<file path="config.mk">
export PLATFORM = ihp-sg13g2
export DESIGN_NAME = szamologep_p
export DESIGN_NICKNAME = d
export VERILOG_FILES = /design/src/rtl/szamologep_p.sv
export SDC_FILE = /design/constraint.sdc
export NUM_CORES = 1
export LEC_CHECK = 0
export ABC_AREA = 1
export CORE_ASPECT_RATIO = 2
export CORE_MARGIN = 25
export CORE_UTILIZATION = 53
export DETAILED_ROUTE_END_ITERATION = 8
export DONT_BUFFER_PORTS = 1
export PLACE_DENSITY_LB_ADDON = 0.2
export SYNTH_ARGS = -nofsm -noshare
export SYNTH_HDL_FRONTEND = slang
export SYNTH_SLANG_ARGS = --single-unit
</file>
<file path="constraint.sdc">
create_clock -name clk -period 5.15 [get_ports clk]
set_clock_uncertainty 0.2 [all_clocks]
set_input_delay 1.03 -clock clk [delete_from_list [all_inputs] [get_ports clk]]
set_output_delay 1.03 -clock clk [all_outputs]
set_load 0.05 [all_outputs]
</file>
<file path="src/rtl/szamologep_p.sv">
// szamologep_p: four-button calculator with synchronised, edge-detected buttons and a chaining entry FSM
module szamologep_p #(
    parameter int DATA_W      = 8,
    parameter int SYNC_STAGES = 2
) (
    input  logic              clk,
    input  logic              reset,
    input  logic [DATA_W-1:0] dip_sw,
    input  logic [3:0]        btn,
    output logic [DATA_W-1:0] leds,
    output logic [2:0]        flags,
    output logic [2:0]        state,
    output logic              res_vld
);
    typedef enum logic [2:0] {IDLE = 3'd0, HAVE_A = 3'd1, HAVE_OP = 3'd2, HAVE_B = 3'd3, RESULT = 3'd4} state_t;
    state_t st;
    logic [SYNC_STAGES-1:0][3:0] sync;
    logic [SYNC_STAGES-1:0]      flush;
    logic [3:0]                  prev, arm, ev;
    logic                        one_ev;
    logic [DATA_W-1:0]           a, b, result, alu_r;
    logic [2:0]                  op;
    logic                        alu_c, alu_e;
    logic [DATA_W:0]             sum, diff;
    logic [2*DATA_W-1:0]         prod;
    // a button only arms once it has been seen released after the synchroniser has flushed post-reset
    always_ff @(posedge clk) begin
        if (!reset) begin
            sync  <= '0;
            prev  <= '0;
            arm   <= '0;
            flush <= '0;
        end else begin
            sync  <= {sync[SYNC_STAGES-2:0], btn};
            prev  <= sync[SYNC_STAGES-1];
            flush <= {flush[SYNC_STAGES-2:0], 1'b1};
            arm   <= arm | ({4{flush[SYNC_STAGES-1]}} & ~sync[SYNC_STAGES-1]);
        end
    end
    assign ev     = sync[SYNC_STAGES-1] & ~prev & arm;
    assign one_ev = (ev != 4'd0) && ((ev & (ev - 4'd1)) == 4'd0);
    assign sum    = {1'b0, a} + {1'b0, b};
    assign diff   = {1'b0, a} - {1'b0, b};
    assign prod   = {{DATA_W{1'b0}}, a} * {{DATA_W{1'b0}}, b};
    always_comb begin
        alu_r = '0;
        alu_c = 1'b0;
        alu_e = 1'b0;
        case (op)
            3'd0: begin alu_r = sum[DATA_W-1:0];  alu_c = sum[DATA_W]; end
            3'd1: begin alu_r = diff[DATA_W-1:0]; alu_c = diff[DATA_W]; end
            3'd2: begin alu_r = prod[DATA_W-1:0]; alu_c = |prod[2*DATA_W-1:DATA_W]; end
            3'd3: alu_r = a & b;
            3'd4: alu_r = a | b;
            3'd5: alu_r = a ^ b;
            default: alu_e = 1'b1;
        endcase
    end
    always_ff @(posedge clk) begin
        if (!reset) begin
            st      <= IDLE;
            a       <= '0;
            b       <= '0;
            op      <= '0;
            result  <= '0;
            leds    <= '0;
            flags   <= '0;
            res_vld <= 1'b0;
        end else begin
            res_vld <= 1'b0;
            if (one_ev) begin
                if (ev[3]) begin
                    a    <= dip_sw;
                    leds <= dip_sw;
                    st   <= HAVE_A;
                end else if (ev[2] && (st == HAVE_A || st == RESULT)) begin
                    if (st == RESULT) a <= result;
                    op   <= dip_sw[2:0];
                    leds <= {{(DATA_W-3){1'b0}}, dip_sw[2:0]};
                    st   <= HAVE_OP;
                end else if (ev[1] && st == HAVE_OP) begin
                    b    <= dip_sw;
                    leds <= dip_sw;
                    st   <= HAVE_B;
                end else if (ev[0] && st == HAVE_B) begin
                    result  <= alu_r;
                    leds    <= alu_r;
                    flags   <= {alu_e, alu_c, alu_r == '0};
                    res_vld <= 1'b1;
                    st      <= RESULT;
                end
            end
        end
    end
    assign state = st;
endmodule

</file>
## After elaboration in Yosys (flattened, before gate mapping)

Cells that the tools add are included.

| storage, ports and cells | value |
|---|---|
| output and inout port bits | 15 |
| register bits after elaboration | 60 |

| cells by class | value |
|---|---|
| reduce and logical (&&, ||, !) cells | 20 |
| equality and inequality tests | 9 |
| bitwise operators | 15 |
| mux-type cells | 16 |
| $mul | 1 |
| add/sub/neg operators | 3 |

Operator list:

| operator | number |
|---|---|
| 8-bit two-way mux | 7 |
| 8-bit one-hot mux with 6 select lines | 1 |
| 4-bit bitwise AND | 4 |
| 8-bit by 8-bit multiplier with 16-bit output | 1 |
| 3-bit by 2-bit equality test with 1-bit output, second input constant | 4 |
| 3-bit two-way mux | 4 |
| 8-bit by 8-bit adder with 9-bit output | 1 |
| 3-bit equality test, second input constant | 3 |
| 8-bit by 8-bit subtractor with 9-bit output | 1 |
| 8-bit bitwise AND | 1 |
| 8-bit zero test | 1 |
| 4-bit NOT | 2 |
| 8-bit OR | 1 |
| 4-bit nonzero test | 2 |
| 8-bit OR reduction | 1 |
| 8-bit bitwise XOR | 1 |
| 3-bit by 1-bit equality test with 1-bit output, second input constant | 2 |
| 3-bit AND reduction | 2 |
| 6-bit OR reduction | 1 |
| 1-bit NOT | 5 |
| 5-bit AND reduction | 1 |
| 5-bit OR reduction | 1 |
| 1-bit logical AND | 4 |
| 4-bit zero test | 1 |
| 9 further kinds | 12 |

## Logic depth before layout (Yosys ltp)

Gate-level depths: netlist (run 1).

| logic depth | value |
|---|---|
| word-level depth | 9 |
| gate-level depth with buffers | 27 |
| mapped depth without buffers | 26 |

## Worst setup path after synthesis (run 1)

OpenSTA, ideal clock, no wires.

| timing | value |
|---|---|
| path kind | register to register |
| start | register a[3] |
| end | register flags[1] |
| data arrival time | 1806 ps |
| path buffers | 1 |
| setup slack | 3019 ps |
| required time | 4825 ps |
| cell stages (with the launch flop) | 18 |
| path through | dfrbpq_1 -> buf_16 -> nand2_2 -> xnor2_1 -> xnor2_1 -> xnor2_1 -> xnor2_1 -> xnor2_1 -> xnor2_1 -> xnor2_1 -> xnor2_1 -> xor2_1 -> nor2_1 -> nand2_2 -> nand2_2 -> nand3_1 -> nand2_2 -> a21oi_2 |

| on the way | value |
|---|---|
| longest elaborated chain between the ends | 3 |
| elaborated cells on any way between the ends | 5 |
| classes of those cells | add/sub: 2; mul: 1; mux: 1; reduce/logical: 1 |

RTL lines:

| element | RTL line | source |
|---|---|---|
| from (decl) | 21 | `logic [DATA_W-1:0] a, b, result, alu_r;` |
| from (signal assigned) | 73 | `a <= dip_sw;` |
| from (signal assigned) | 77 | `if (st == RESULT) a <= result;` |
| 8-bit by 8-bit multiplier with 16-bit output | 44 | `assign prod = {{DATA_W{1'b0}}, a} * {{DATA_W{1'b0}}, b};` |
| 8-bit OR reduction | 52 | `3'd2: begin alu_r = prod[DATA_W-1:0]; alu_c = \|prod[2*DATA_W-1:DATA_W]; end` |
| 1-bit one-hot mux with 3 select lines (*) | 49 | `case (op)` |
| to (signal assigned) | 88 | `flags <= {alu_e, alu_c, alu_r == '0};` |
| to (decl) | 11 | `output logic [2:0] flags,` |

Every way passes the cells marked *; elsewhere a longest branch is shown, timed or not.
A chain may end at the register's enable or synchronous reset.

## Worst setup path in the final report (run 1)

Same ends and word-level chain as after synthesis.

==> metrics.txt, run 1 <==
drt wl/cell=22.22 um; Sw Ratio=14.61%; largest net degree at the start of global routing=42; NetSw=189.4 uW; Reg2Reg Depth=23; height of the chip=246.1 um; post-DP HPWL=17.70 mm; post-synth top area cell=dfrbpq_1; CP Launch Type=flip-flop; most used standard cell by instance count after synthesis=nand2_1; sequential element share of the synthesized area=28.83%; CTS buffer count=17; Pre-Repair DR Iteration Count=5; WHS Path Cells=2; Die Area=36450 um^2; via count=5631; Int Pwr=1107 uW; post-synthesis xor/xnor area fraction=9.397%; Metal4 Wirelength=2.265 mm; fin. max-slew vios=0; GPL Wtd Cong=0.5028; Rel. slew slack=77.51%; setup TNS=0 ps; complex-gate fraction of the synthesized area=14.41%; post-CTS setup buffer count=0; DR iter-0 viols=494; RSZ-0062 raised after global routing=no; max-fanout violation count=1; Metal3 routed WL=6.070 mm; Clk network pwr share=49.5%; Worst Path Max Fanout=7; post-synthesis mux area share=0%; n_taps=0; final setup violation count=0; final core occ=58.74%; final net count=963; worst setup path startpoint=a[3]; worst r2r src=a[3]; kind of critical path=flip-flop to flip-flop; power per standard cell area=117.5 nW/um^2; worst setup margin=2425 ps; Die X=148.1 um; CTS Sinks=60; Tightest Hold Check Type=flip-flop to flip-flop; Synth area leaders=dfrbpq_1, nand2_1, xnor2_1; cts repair resizes=0; CTS tree=built; Starting Density=54.27%; maxcap violations=0; diodes inserted=0; Worst-Skew Late Latency=290 ps; Residual DRC=0; violations in the final reports=max-fanout violations; Post-CTS Hold Fix Bufs=0; post-synthesis simple-gate area fraction=34.62%; Post-Syn Area per Cell=11.56 um^2; Critical Path AT=2690 ps; Reg power frac=49.3%; wl on Metal2=12.78 mm; VDD IR-drop max=0.002349 V; core box area=18780 um^2; Seq cells post-synth=60; Comb power frac=1.2%; unique cell type count in the Yosys netlist=32; Port Buffer Count=0; largest family of logic cells by synthesized area=simple AND/OR/NAND/NOR gates; vias in the first global route=5007; run status=finished with violations; initial antenna violation count=0; Ys Warns=1; Post-Synthesis Cells=882; CTS clk-pin slew, worst paths=30 ps; global-route wire length before repair=33.27 mm; synth cell count leaders=nand2_1, inv_1, nor2_1; io pins=29; Final Hold Vio Count=0; mapped cell area=10200 um^2; Slew @ Worst Pin=564.0 ps; clock period minus final worst setup slack=2725 ps; via/cell ratio=5.921; final worst-path cycle share=52.91%; Routed Antenna Nets=0; Setup WS pre-CTS=2428 ps; WL final=21.14 mm; Max Root-Sink Buffers=2; clock root buffer=buf_8; Hold Crit Start=sync[1]; Lkg Pwr=0.5242 uW; FMAX=367.0 MHz; top_reg_cell synth=dfrbpq_1; share of layout cells above drive strength 1=6.204%; P&R area growth vs syn=8.222%; endpoint type of the worst setup path=flip-flop; Yosys top cell area share=28.83%; std cell rows=51; GRT overflow=0; CTS HTree Levels=4; Tot GR Track Use=8.125%; CP required=5120 ps
## logic make-up after synthesis
| logic type | Yosys count |
|---|---|
| xor+xnor | 66 |
| simple gates | 433 |
| buf+inv | 172 |
| other cells | 1 |
| compound gates | 150 |
| flops | 60 |
## metrics by stage
step,hold WS (ps),area (um^2),cells,total power (uW)
5_1_grt,67.31,11030,951,1325
6_report,55.43,11030,951,1297
3_5_place_dp,50.45,10260,930,659.3
2_1_floorplan,41.23,10620,941,659.4
4_1_cts,58.55,11030,951,1302
3_3_place_gp,53.08,10260,930,659.1
## layout by cell type (no fill, tap or decap)
master / instances
dfrbpq_1: 60
nor2b_1: 14
a21oi_2: 4
tiehi: 60
nor4_1: 1
nor2_2: 1
a21o_1: 3
a21oi_1: 71
xnor2_1: 50
xor2_1: 16
o21ai_1: 52
inv_2: 5
and3_1: 1
buf_16: 16
nand2_1: 187
inv_1: 135
or2_2: 1
nor3_2: 1
nand3b_1: 3
nor2_1: 82
a221oi_1: 11
buf_8: 1
nand3_1: 66
nand2_2: 30
nand4_1: 4
nor3_1: 15
nand2b_1: 21
buf_1: 25
and2_1: 6
a22oi_1: 9
## path summary, 6_finish.rpt
path	endpoint	slack [ps]
worst max-delay path	flags[1]	2430
worst min-delay path	sync[5]	60
worst max register to register	flags[1]	2430
worst min register to register	sync[5]	60
## layer usage
metal,share of wire (%),vias up,GRT usage [%]
Metal1,-,2909,-
Metal2,60,2425,25.62
Metal3,29,292,8.119
Metal4,11,5,0.8058
Metal5,0.095,-,0
## critical path, stage by stage, from the launching register on
cell	delay, ps
dfrbpq_1	230
buf_1	210
nand2_2	150
inv_2	90
nand2_2	100
nand3_1	80
nand3_1	220
nand3_1	130
nand2_1	100
nand2_2	60
nand2_2	70
inv_1	40
nand3_1	100
nand3_1	90
nand2_2	70
xnor2_1	100
nand2_2	50
nand2_2	70
nor2b_1	110
inv_1	50
nand2_1	30
nand3_1	130
nand2_2	50
a21oi_2	50
## state kept, by name (all words and copies together), names as in the netlist
signal and count:
a 8, b 8, leds 8, result 8, sync 8, arm 4, prev 4, flags 3
op 3, state 3, flush 2, res_vld 1
## area by class of cell
| class | instances | area [um^2] |
|---|---|---|
| multi-input cells | 649 | 5957 |
| clock buffers | 17 | 749.3 |
| fillers | 1105 | 7751 |
| inverters | 136 | 749.3 |
| clock inverters | 4 | 21.77 |
| tie cells | 60 | 435.5 |
| flip-flops and latches | 60 | 2939 |
| repair buffers | 25 | 181.4 |
## power by group through the flow
stage | registers, uW | clock network (uW) | logic (uW)
2_1_floorplan | 644 | 0 | 15.1
3_3_place_gp | 645 | 0 | 14.2
3_5_place_dp | 645 | 0 | 14.3
4_1_cts | 640 | 648 | 14.5
5_1_grt | 640 | 667 | 18.1
6_report | 640 | 642 | 15.4
(Power assumes the default switching activity.)
==> inputs of run 2 (changes only) <==
==> constraint.sdc (replaced) <==
create_clock -name clk -period 2.5 [get_ports clk]
set_clock_uncertainty 0.2 [all_clocks]
set_input_delay 0.5 -clock clk [delete_from_list [all_inputs] [get_ports clk]]
set_output_delay 0.5 -clock clk [all_outputs]
set_load 0.05 [all_outputs]
==> run 2 against run 1 <==
Compared with the run above: cell area grew 5.4%; the flow still finishes with violations (max-fanout violations); critical endpoint is now leds[6]; first-iteration DRC count shrank 0.81%; sequential power is 110% higher; sequential cell count unchanged; worst hold slack got worse by 13 ps; utilization is 3.2 points higher; via count rose by 2.7%; sequential share of layout area fell by 1.1 points; global-route usage up 0.24 points; largest cell class unchanged; setup slack got worse by 2300 ps; critical path type unchanged.
==> metrics.txt, run 2 (synthesized netlist as in run 1, its figures left out) <==
height of the chip=246.1 um (unchanged); Post-CTS Hold Fix Bufs=0 (unchanged); endpoint type of the worst setup path=flip-flop (unchanged); Sw Ratio=15.16% (was 14.61%); GRT busiest layer=Metal2 (unchanged); largest net degree at the start of global routing=42 (unchanged); drt wl/cell=21.74 um (was 22.22 um); Design Power=2690 uW (was 1297 uW); Worst Path Max Fanout=6 (was 7); Max Root-Sink Buffers=2 (unchanged); CTS clk-pin slew, worst paths=30 ps (about the same); GR Metal3 Demand/Resource=8.382% (was 8.119%); Critical Path AT=2370 ps (was 2690 ps); clock period minus final worst setup slack=2400 ps (was 2725 ps); GPL Wtd Cong=0.4881 (was 0.5028); Hold WS=42.02 ps (was 55.43 ps); core box area=18780 um^2 (unchanged); via/cell ratio=5.790 (was 5.921); via count=5784 (was 5631); Die Area=36450 um^2 (unchanged); P&R area growth vs syn=14.04% (was 8.222%); CTS Sinks=60 (unchanged); Critical-path top delay cell=dfrbpq_2 (was dfrbpq_1); FMAX=416.7 MHz (was 367.0 MHz); post-DP HPWL=17.70 mm (about the same); commonest non-fill, non-tap cells in the layout=nand2_1, inv_1, nor2_1, nand3_1, a21oi_1 (was nand2_1, inv_1, nor2_1, a21oi_1, nand3_1); global routing Metal4 resource utilization=0.8305% (was 0.8058%); violations in the final reports=max-fanout violations (unchanged); reg-to-reg slack, setup=100 ps (was 2430 ps); DR iter-0 viols=490 (was 494); Starting Density=54.27% (unchanged); GRT overflow=0 (unchanged); global-route wire length before repair=34.29 mm (was 33.27 mm); power per standard cell area=231.4 nW/um^2 (was 117.5 nW/um^2); Slew @ Worst Pin=550.4 ps (was 564.0 ps); Reg power frac=49.0% (was 49.3%); diodes inserted=0 (unchanged); worst setup margin=100.1 ps (was 2425 ps); CTS buffer count=17 (unchanged); Die X=148.1 um (unchanged); CP required=2470 ps (was 5120 ps); final net count=1011 (was 963); io pins=29 (unchanged); n_taps=0 (unchanged); Residual DRC=0 (unchanged); capture point of the worst reg-to-reg path=leds[6] (was flags[1]); run status=finished with violations (unchanged); Max stage delay on crit path=230 ps (about the same); RSZ-0062 raised after global routing=yes (was no); Critical Path, Cell by Cell=nand2_2 > buf_2 > nor2_2 > xnor2_1 > xnor2_1 > xor2_1 > buf_1 > xnor2_1 > xor2_1 > nor2_2 > a21oi_2 > buf_1 > a21oi_1 > nand2b_1 > nand2_2 > o21ai_1 > a21oi_1 > nand2b_1 > a21oi_1 (was buf_1 > nand2_2 > inv_2 > nand2_2 > nand3_1 > nand3_1 > nand3_1 > nand2_1 > nand2_2 > nand2_2 > inv_1 > nand3_1 > nand3_1 > nand2_2 > xnor2_1 > nand2_2 > nand2_2 > nor2b_1 > inv_1 > nand2_1 > nand3_1 > nand2_2 > a21oi_2); VDD IR-drop max=0.005868 V (was 0.002349 V); std cell rows=51 (unchanged); kind of critical path=flip-flop to flip-flop (unchanged); final worst-path cycle share=95.99% (was 52.91%); Int Pwr=2282 uW (was 1107 uW); hold endpoint=flush[0] (was sync[5]); NetSw=407.8 uW (was 189.4 uW); Tightest Hold Check Type=input port to flip-flop (was flip-flop to flip-flop); CTS HTree Levels=4 (unchanged); fin. max-slew vios=0 (unchanged); delay-heaviest family, CP=XOR/XNOR gates (was simple AND/OR/NAND/NOR gates); Lkg Pwr=0.4933 uW (was 0.5242 uW); Routed Antenna Nets=0 (unchanged); clock root buffer=buf_8 (unchanged); Rel. slew slack=78.05% (was 77.51%); WHS Path Cells=0 (was 2); Hold Crit Start=reset (was sync[1]); Port Buffer Count=0 (unchanged); WL final=21.72 mm (was 21.14 mm); Critical path buffers and inverters=3 (was 4); Pre-Repair DR Iteration Count=4 (was 5); Setup WS pre-CTS=16.05 ps (was 2428 ps); maxcap violations=0 (unchanged); final setup violation count=0 (unchanged); Tot GR Track Use=8.363% (was 8.125%); max-fanout violation count=1 (unchanged); vias in the first global route=5151 (was 5007); Comb power frac=1.2% (about the same); Worst-Skew Late Latency=290 ps (about the same); Reg2Reg Depth=19 (was 23); CTS tree=built (unchanged); share of layout cells above drive strength 1=12.11% (was 6.204%); worst r2r src=b[3] (was a[3]); Final Hold Vio Count=0 (unchanged); Metal2 Use GR=26.34% (was 25.62%); most common cell after layout, fill and taps aside=nand2_1 (unchanged); initial antenna violation count=0 (unchanged); CP Launch Type=flip-flop (unchanged); Clk network pwr share=49.8% (was 49.5%)
[run 2: cell types whose count changed in the layout (fill, tap and decap cells not counted), sizes merged]
cell	change
buf	+48
[run 2: stage by stage]
stage | cells | instance area [um^2] | util [%] | setup TNS, ps
3_3_place_gp | 961 | 10510 | 55.97 | 0
6_report | 999 | 11630 | 61.90 | 0
3_5_place_dp | 961 | 10510 | 55.97 | 0
2_1_floorplan | 941 | 10620 | - | 0
4_1_cts | 982 | 11290 | 60.08 | 0
5_1_grt | 999 | 11630 | 61.90 | -208.1
[run 2: power by group through the flow]
stage | Combinational, uW | Clock (uW) | Sequential (uW)
3_5_place_dp | 30.4 | 0 | 1330
2_1_floorplan | 30.9 | 0 | 1330
4_1_cts | 30.5 | 1360 | 1320
3_3_place_gp | 30.2 | 0 | 1330
5_1_grt | 38.1 | 1400 | 1320
6_report | 32.9 | 1340 | 1320
[run 2: worst register-to-register path: stages, from the launching register on]
cell and delay [ps]:
dfrbpq_2 230, nand2_2 100, buf_2 100, nor2_2 60
xnor2_1 120, xnor2_1 140, xor2_1 170, buf_1 100
xnor2_1 90, xor2_1 160, nor2_2 80, a21oi_2 100
buf_1 90, a21oi_1 60, nand2b_1 80, nand2_2 70
o21ai_1 120, a21oi_1 80, nand2b_1 60, a21oi_1 60
[run 2: timing repair]
item,4_1_cts,5_1_grt
endpoints found under the setup margin,0,8
gates resized for setup,0,62
setup buffers,0,17
[run 2: worst max path at each step]
stage          start        to  slack, ps  depth (start not counted)
6_report        b[3]   leds[6]        100                         19
3_5_place_dp    b[3]  flags[1]         20                         16
5_1_grt         b[3]   leds[6]        -60                         19
2_1_floorplan   a[3]  flags[1]        370                         17
4_1_cts         b[3]  flags[1]          2                         16
3_3_place_gp    b[3]  flags[1]         40                         16
[run 2: cell type report]
| class | instances | area, um^2 |
|---|---|---|
| fillers | 1097 | 7158 |
| flip-flops and latches | 60 | 2965 |
| multi-input cells | 649 | 6087 |
| clock inverters | 4 | 21.77 |
| repair buffers | 73 | 615.1 |
| tie cells | 60 | 435.5 |
| clock buffers | 17 | 749.3 |
| inverters | 136 | 753.0 |
[run 2: metal layers]
layer	share of wire (%)	routed length, um
Metal2	61	13310
Metal5	0	0
Metal3	29	6233
Metal4	10	2182
==> inputs of run 3 (changes only) <==
--- a/config.mk
+++ b/config.mk
@@ -8,7 +8,8 @@
 export ABC_AREA = 1
 export CORE_ASPECT_RATIO = 2
 export CORE_MARGIN = 25
-export CORE_UTILIZATION = 53
+export CORE_UTILIZATION = 50
+export CTS_CLUSTER_DIAMETER = 120
 export DETAILED_ROUTE_END_ITERATION = 8
 export DONT_BUFFER_PORTS = 1
 export PLACE_DENSITY_LB_ADDON = 0.2
==> run 3 against run 2 <==
Compared with the run above: total power barely moved; the run still ends with max-fanout violations unresolved; sequential cell count did not move; setup slack improved by 23 ps; sequential power barely moved; register-to-register slack improved by 20 ps; fmax rose by 0.97%; die area rose by 4.4%; critical path depth fell by 2; first-iteration DRC count fell by 14%.
==> metrics.txt, run 3 (synthesized netlist as in run 1, its figures left out) <==
violations in the final reports=max-fanout violations (unchanged); n_taps=0 (unchanged); P&R area growth vs syn=16.09% (was 14.04%); max-fanout violation count=1 (unchanged); post-DP HPWL=17.81 mm (was 17.70 mm); multi-input logic area=6107 um^2 (was 6087 um^2); CTS Sinks=60 (unchanged); Slew @ Worst Pin=467.4 ps (was 550.4 ps); share of layout cells above drive strength 1=12.48% (was 12.11%); Worst-Skew Late Latency=290 ps (about the same); height of the chip=251.9 um (was 246.1 um); VDD IR-drop max=0.003987 V (was 0.005868 V); CP Launch Type=flip-flop (unchanged); Critical Path, Cell by Cell=buf_2 > nand2_2 > xnor2_1 > xnor2_1 > xnor2_1 > xnor2_1 > xnor2_1 > xnor2_1 > xnor2_1 > xnor2_1 > xor2_1 > nor2_1 > nand2_2 > nand2_2 > nand3_1 > nand2_2 > a21oi_2 (was nand2_2 > buf_2 > nor2_2 > xnor2_1 > xnor2_1 > xor2_1 > buf_1 > xnor2_1 > xor2_1 > nor2_2 > a21oi_2 > buf_1 > a21oi_1 > nand2b_1 > nand2_2 > o21ai_1 > a21oi_1 > nand2b_1 > a21oi_1); Max stage delay on crit path=210 ps (was 230 ps); final net count=1030 (was 1011); setup TNS=0 ps (unchanged); core box area=20100 um^2 (was 18780 um^2); CTS HTree Levels=4 (unchanged); Port Buffer Count=0 (unchanged); delay-heaviest family, CP=XOR/XNOR gates (unchanged); maxcap violations=0 (unchanged); CP required=2470 ps (about the same); Starting Density=50.73% (was 54.27%); Die Area=38040 um^2 (was 36450 um^2); reg-to-reg slack, setup=120 ps (was 100 ps); diodes inserted=0 (unchanged); most common cell after layout, fill and taps aside=nand2_1 (unchanged); CTS tree=built (unchanged); vias in the first global route=5160 (was 5151); power per standard cell area=227.1 nW/um^2 (was 231.4 nW/um^2); Non-Filler Instances=1018 (was 999); CTS clk-pin slew, worst paths=30 ps (about the same); DP Cell Count=961 (unchanged); Lkg Pwr=0.5574 uW (was 0.4933 uW); via count=5823 (was 5784); Routed Antenna Nets=0 (unchanged); clock root buffer=buf_8 (unchanged); Reg2Reg Depth=17 (was 19); hold endpoint=flush[0] (unchanged); run status=finished with violations (unchanged); RSZ-0062 raised after global routing=yes (unchanged); CTS buffer count=17 (unchanged); initial antenna violation count=0 (unchanged); Tightest Hold Check Type=input port to flip-flop (unchanged); Tot GR Track Use=7.914% (was 8.363%); via/cell ratio=5.720 (was 5.790); Die X=151.0 um (was 148.1 um); Residual DRC=0 (unchanged); Post-CTS Hold Fix Bufs=0 (unchanged); Reg area=2961 um^2 (was 2965 um^2); Worst Path Max Fanout=4 (was 6); GPL Wtd Cong=0.4907 (was 0.4881); Critical Path AT=2350 ps (was 2370 ps); final setup violation count=0 (unchanged); GRT overflow=0 (unchanged); commonest non-fill, non-tap cells in the layout=nand2_1, inv_1, nor2_1, buf_1 (was nand2_1, inv_1, nor2_1, nand3_1, a21oi_1); FMAX=420.7 MHz (was 416.7 MHz); capture point of the worst reg-to-reg path=flags[1] (was leds[6]); endpoint type of the worst setup path=flip-flop (unchanged); Fillers=1224 (was 1097); WHS Path Cells=0 (unchanged); Max Root-Sink Buffers=2 (unchanged); io pins=29 (unchanged); most used cell, CP=xnor2_1; Critical-path top delay cell=dfrbpq_2 (unchanged); final worst-path cycle share=95.07% (was 95.99%); Hold Crit Start=reset (unchanged); worst r2r src=a[2] (was b[3]); Pre-Repair DR Iteration Count=5 (was 4); Final Hold Vio Count=0 (unchanged); largest net degree at the start of global routing=42 (unchanged); DR iter-0 viols=421 (was 490); Critical path buffers and inverters=1 (was 3); drt wl/cell=21.32 um (was 21.74 um); kind of critical path=flip-flop to flip-flop (unchanged); WL final=21.71 mm (was 21.72 mm); std cell rows=53 (was 51); Rel. slew slack=81.36% (was 78.05%); fin. max-slew vios=0 (unchanged); global-route wire length before repair=33.21 mm (was 34.29 mm); clock period minus final worst setup slack=2377 ps (was 2400 ps)
-- run 3: cell type report --
| cell class | count | area share (%) |
|---|---|---|
| Timing Repair Buffer | 92 | 6.837 |
| Clock buffer | 17 | 6.331 |
| Inverter | 136 | 6.347 |
| Clock inverter | 4 | 0.1840 |
| Sequential cell | 60 | 25.02 |
| Tie cell | 60 | 3.679 |
| Multi-Input combinational cell | 649 | 51.60 |
-- run 3: where the power goes --
part | switching [uW] | internal [uW]
Sequential | 3.76 | 1310
Clock | 376 | 960
Combinational | 25.7 | 6.74
Total | 406 | 2280
-- run 3: per-stage QoR --
| step | hold slack (ps) | setup WS [ps] | total power, uW | util (%) | instance area (um^2) |
|---|---|---|---|---|---|
| 5_1_grt | 46.00 | -85.80 | 2752 | 58.89 | 11840 |
| 3_5_place_dp | 53.13 | -37.04 | 1359 | 52.32 | 10520 |
| 4_1_cts | 56.23 | 13.46 | 2703 | 56.28 | 11310 |
| 3_3_place_gp | 53.41 | -11.02 | 1359 | 52.32 | 10520 |
| 2_1_floorplan | 41.23 | 369.4 | 1358 | - | 10620 |
| 6_report | 50.38 | 123.2 | 2688 | 58.89 | 11840 |
-- run 3: layer usage --
layer,track usage (%),routed length [um],up-vias
Metal1,-,-,3052
Metal2,24.98,13330,2493
Metal3,8.169,6318,276
Metal4,0.4598,2056,2
Metal5,0,4,-
-- run 3: what timing repair did --
action / in CTS / in global routing
pin swaps: 0 / 56
setup endpoints to repair: 1 / 7
setup buffers: 1 / 36
resized for setup: 5 / 62
cloned: 0 / 0
-- run 3: worst max-delay path by stage --
| stage | start | endpoint | slack [ps] | cells past startpoint |
|---|---|---|---|---|
| after floorplan | a[3] | flags[1] | 370 | 17 |
| after global placement | b[3] | leds[7] | -10 | 21 |
| after detailed placement | a[3] | leds[7] | -40 | 23 |
| after CTS | a[1] | leds[7] | 10 | 26 |
| after global routing | a[3] | flags[1] | -90 | 16 |
| final | a[2] | flags[1] | 120 | 17 |
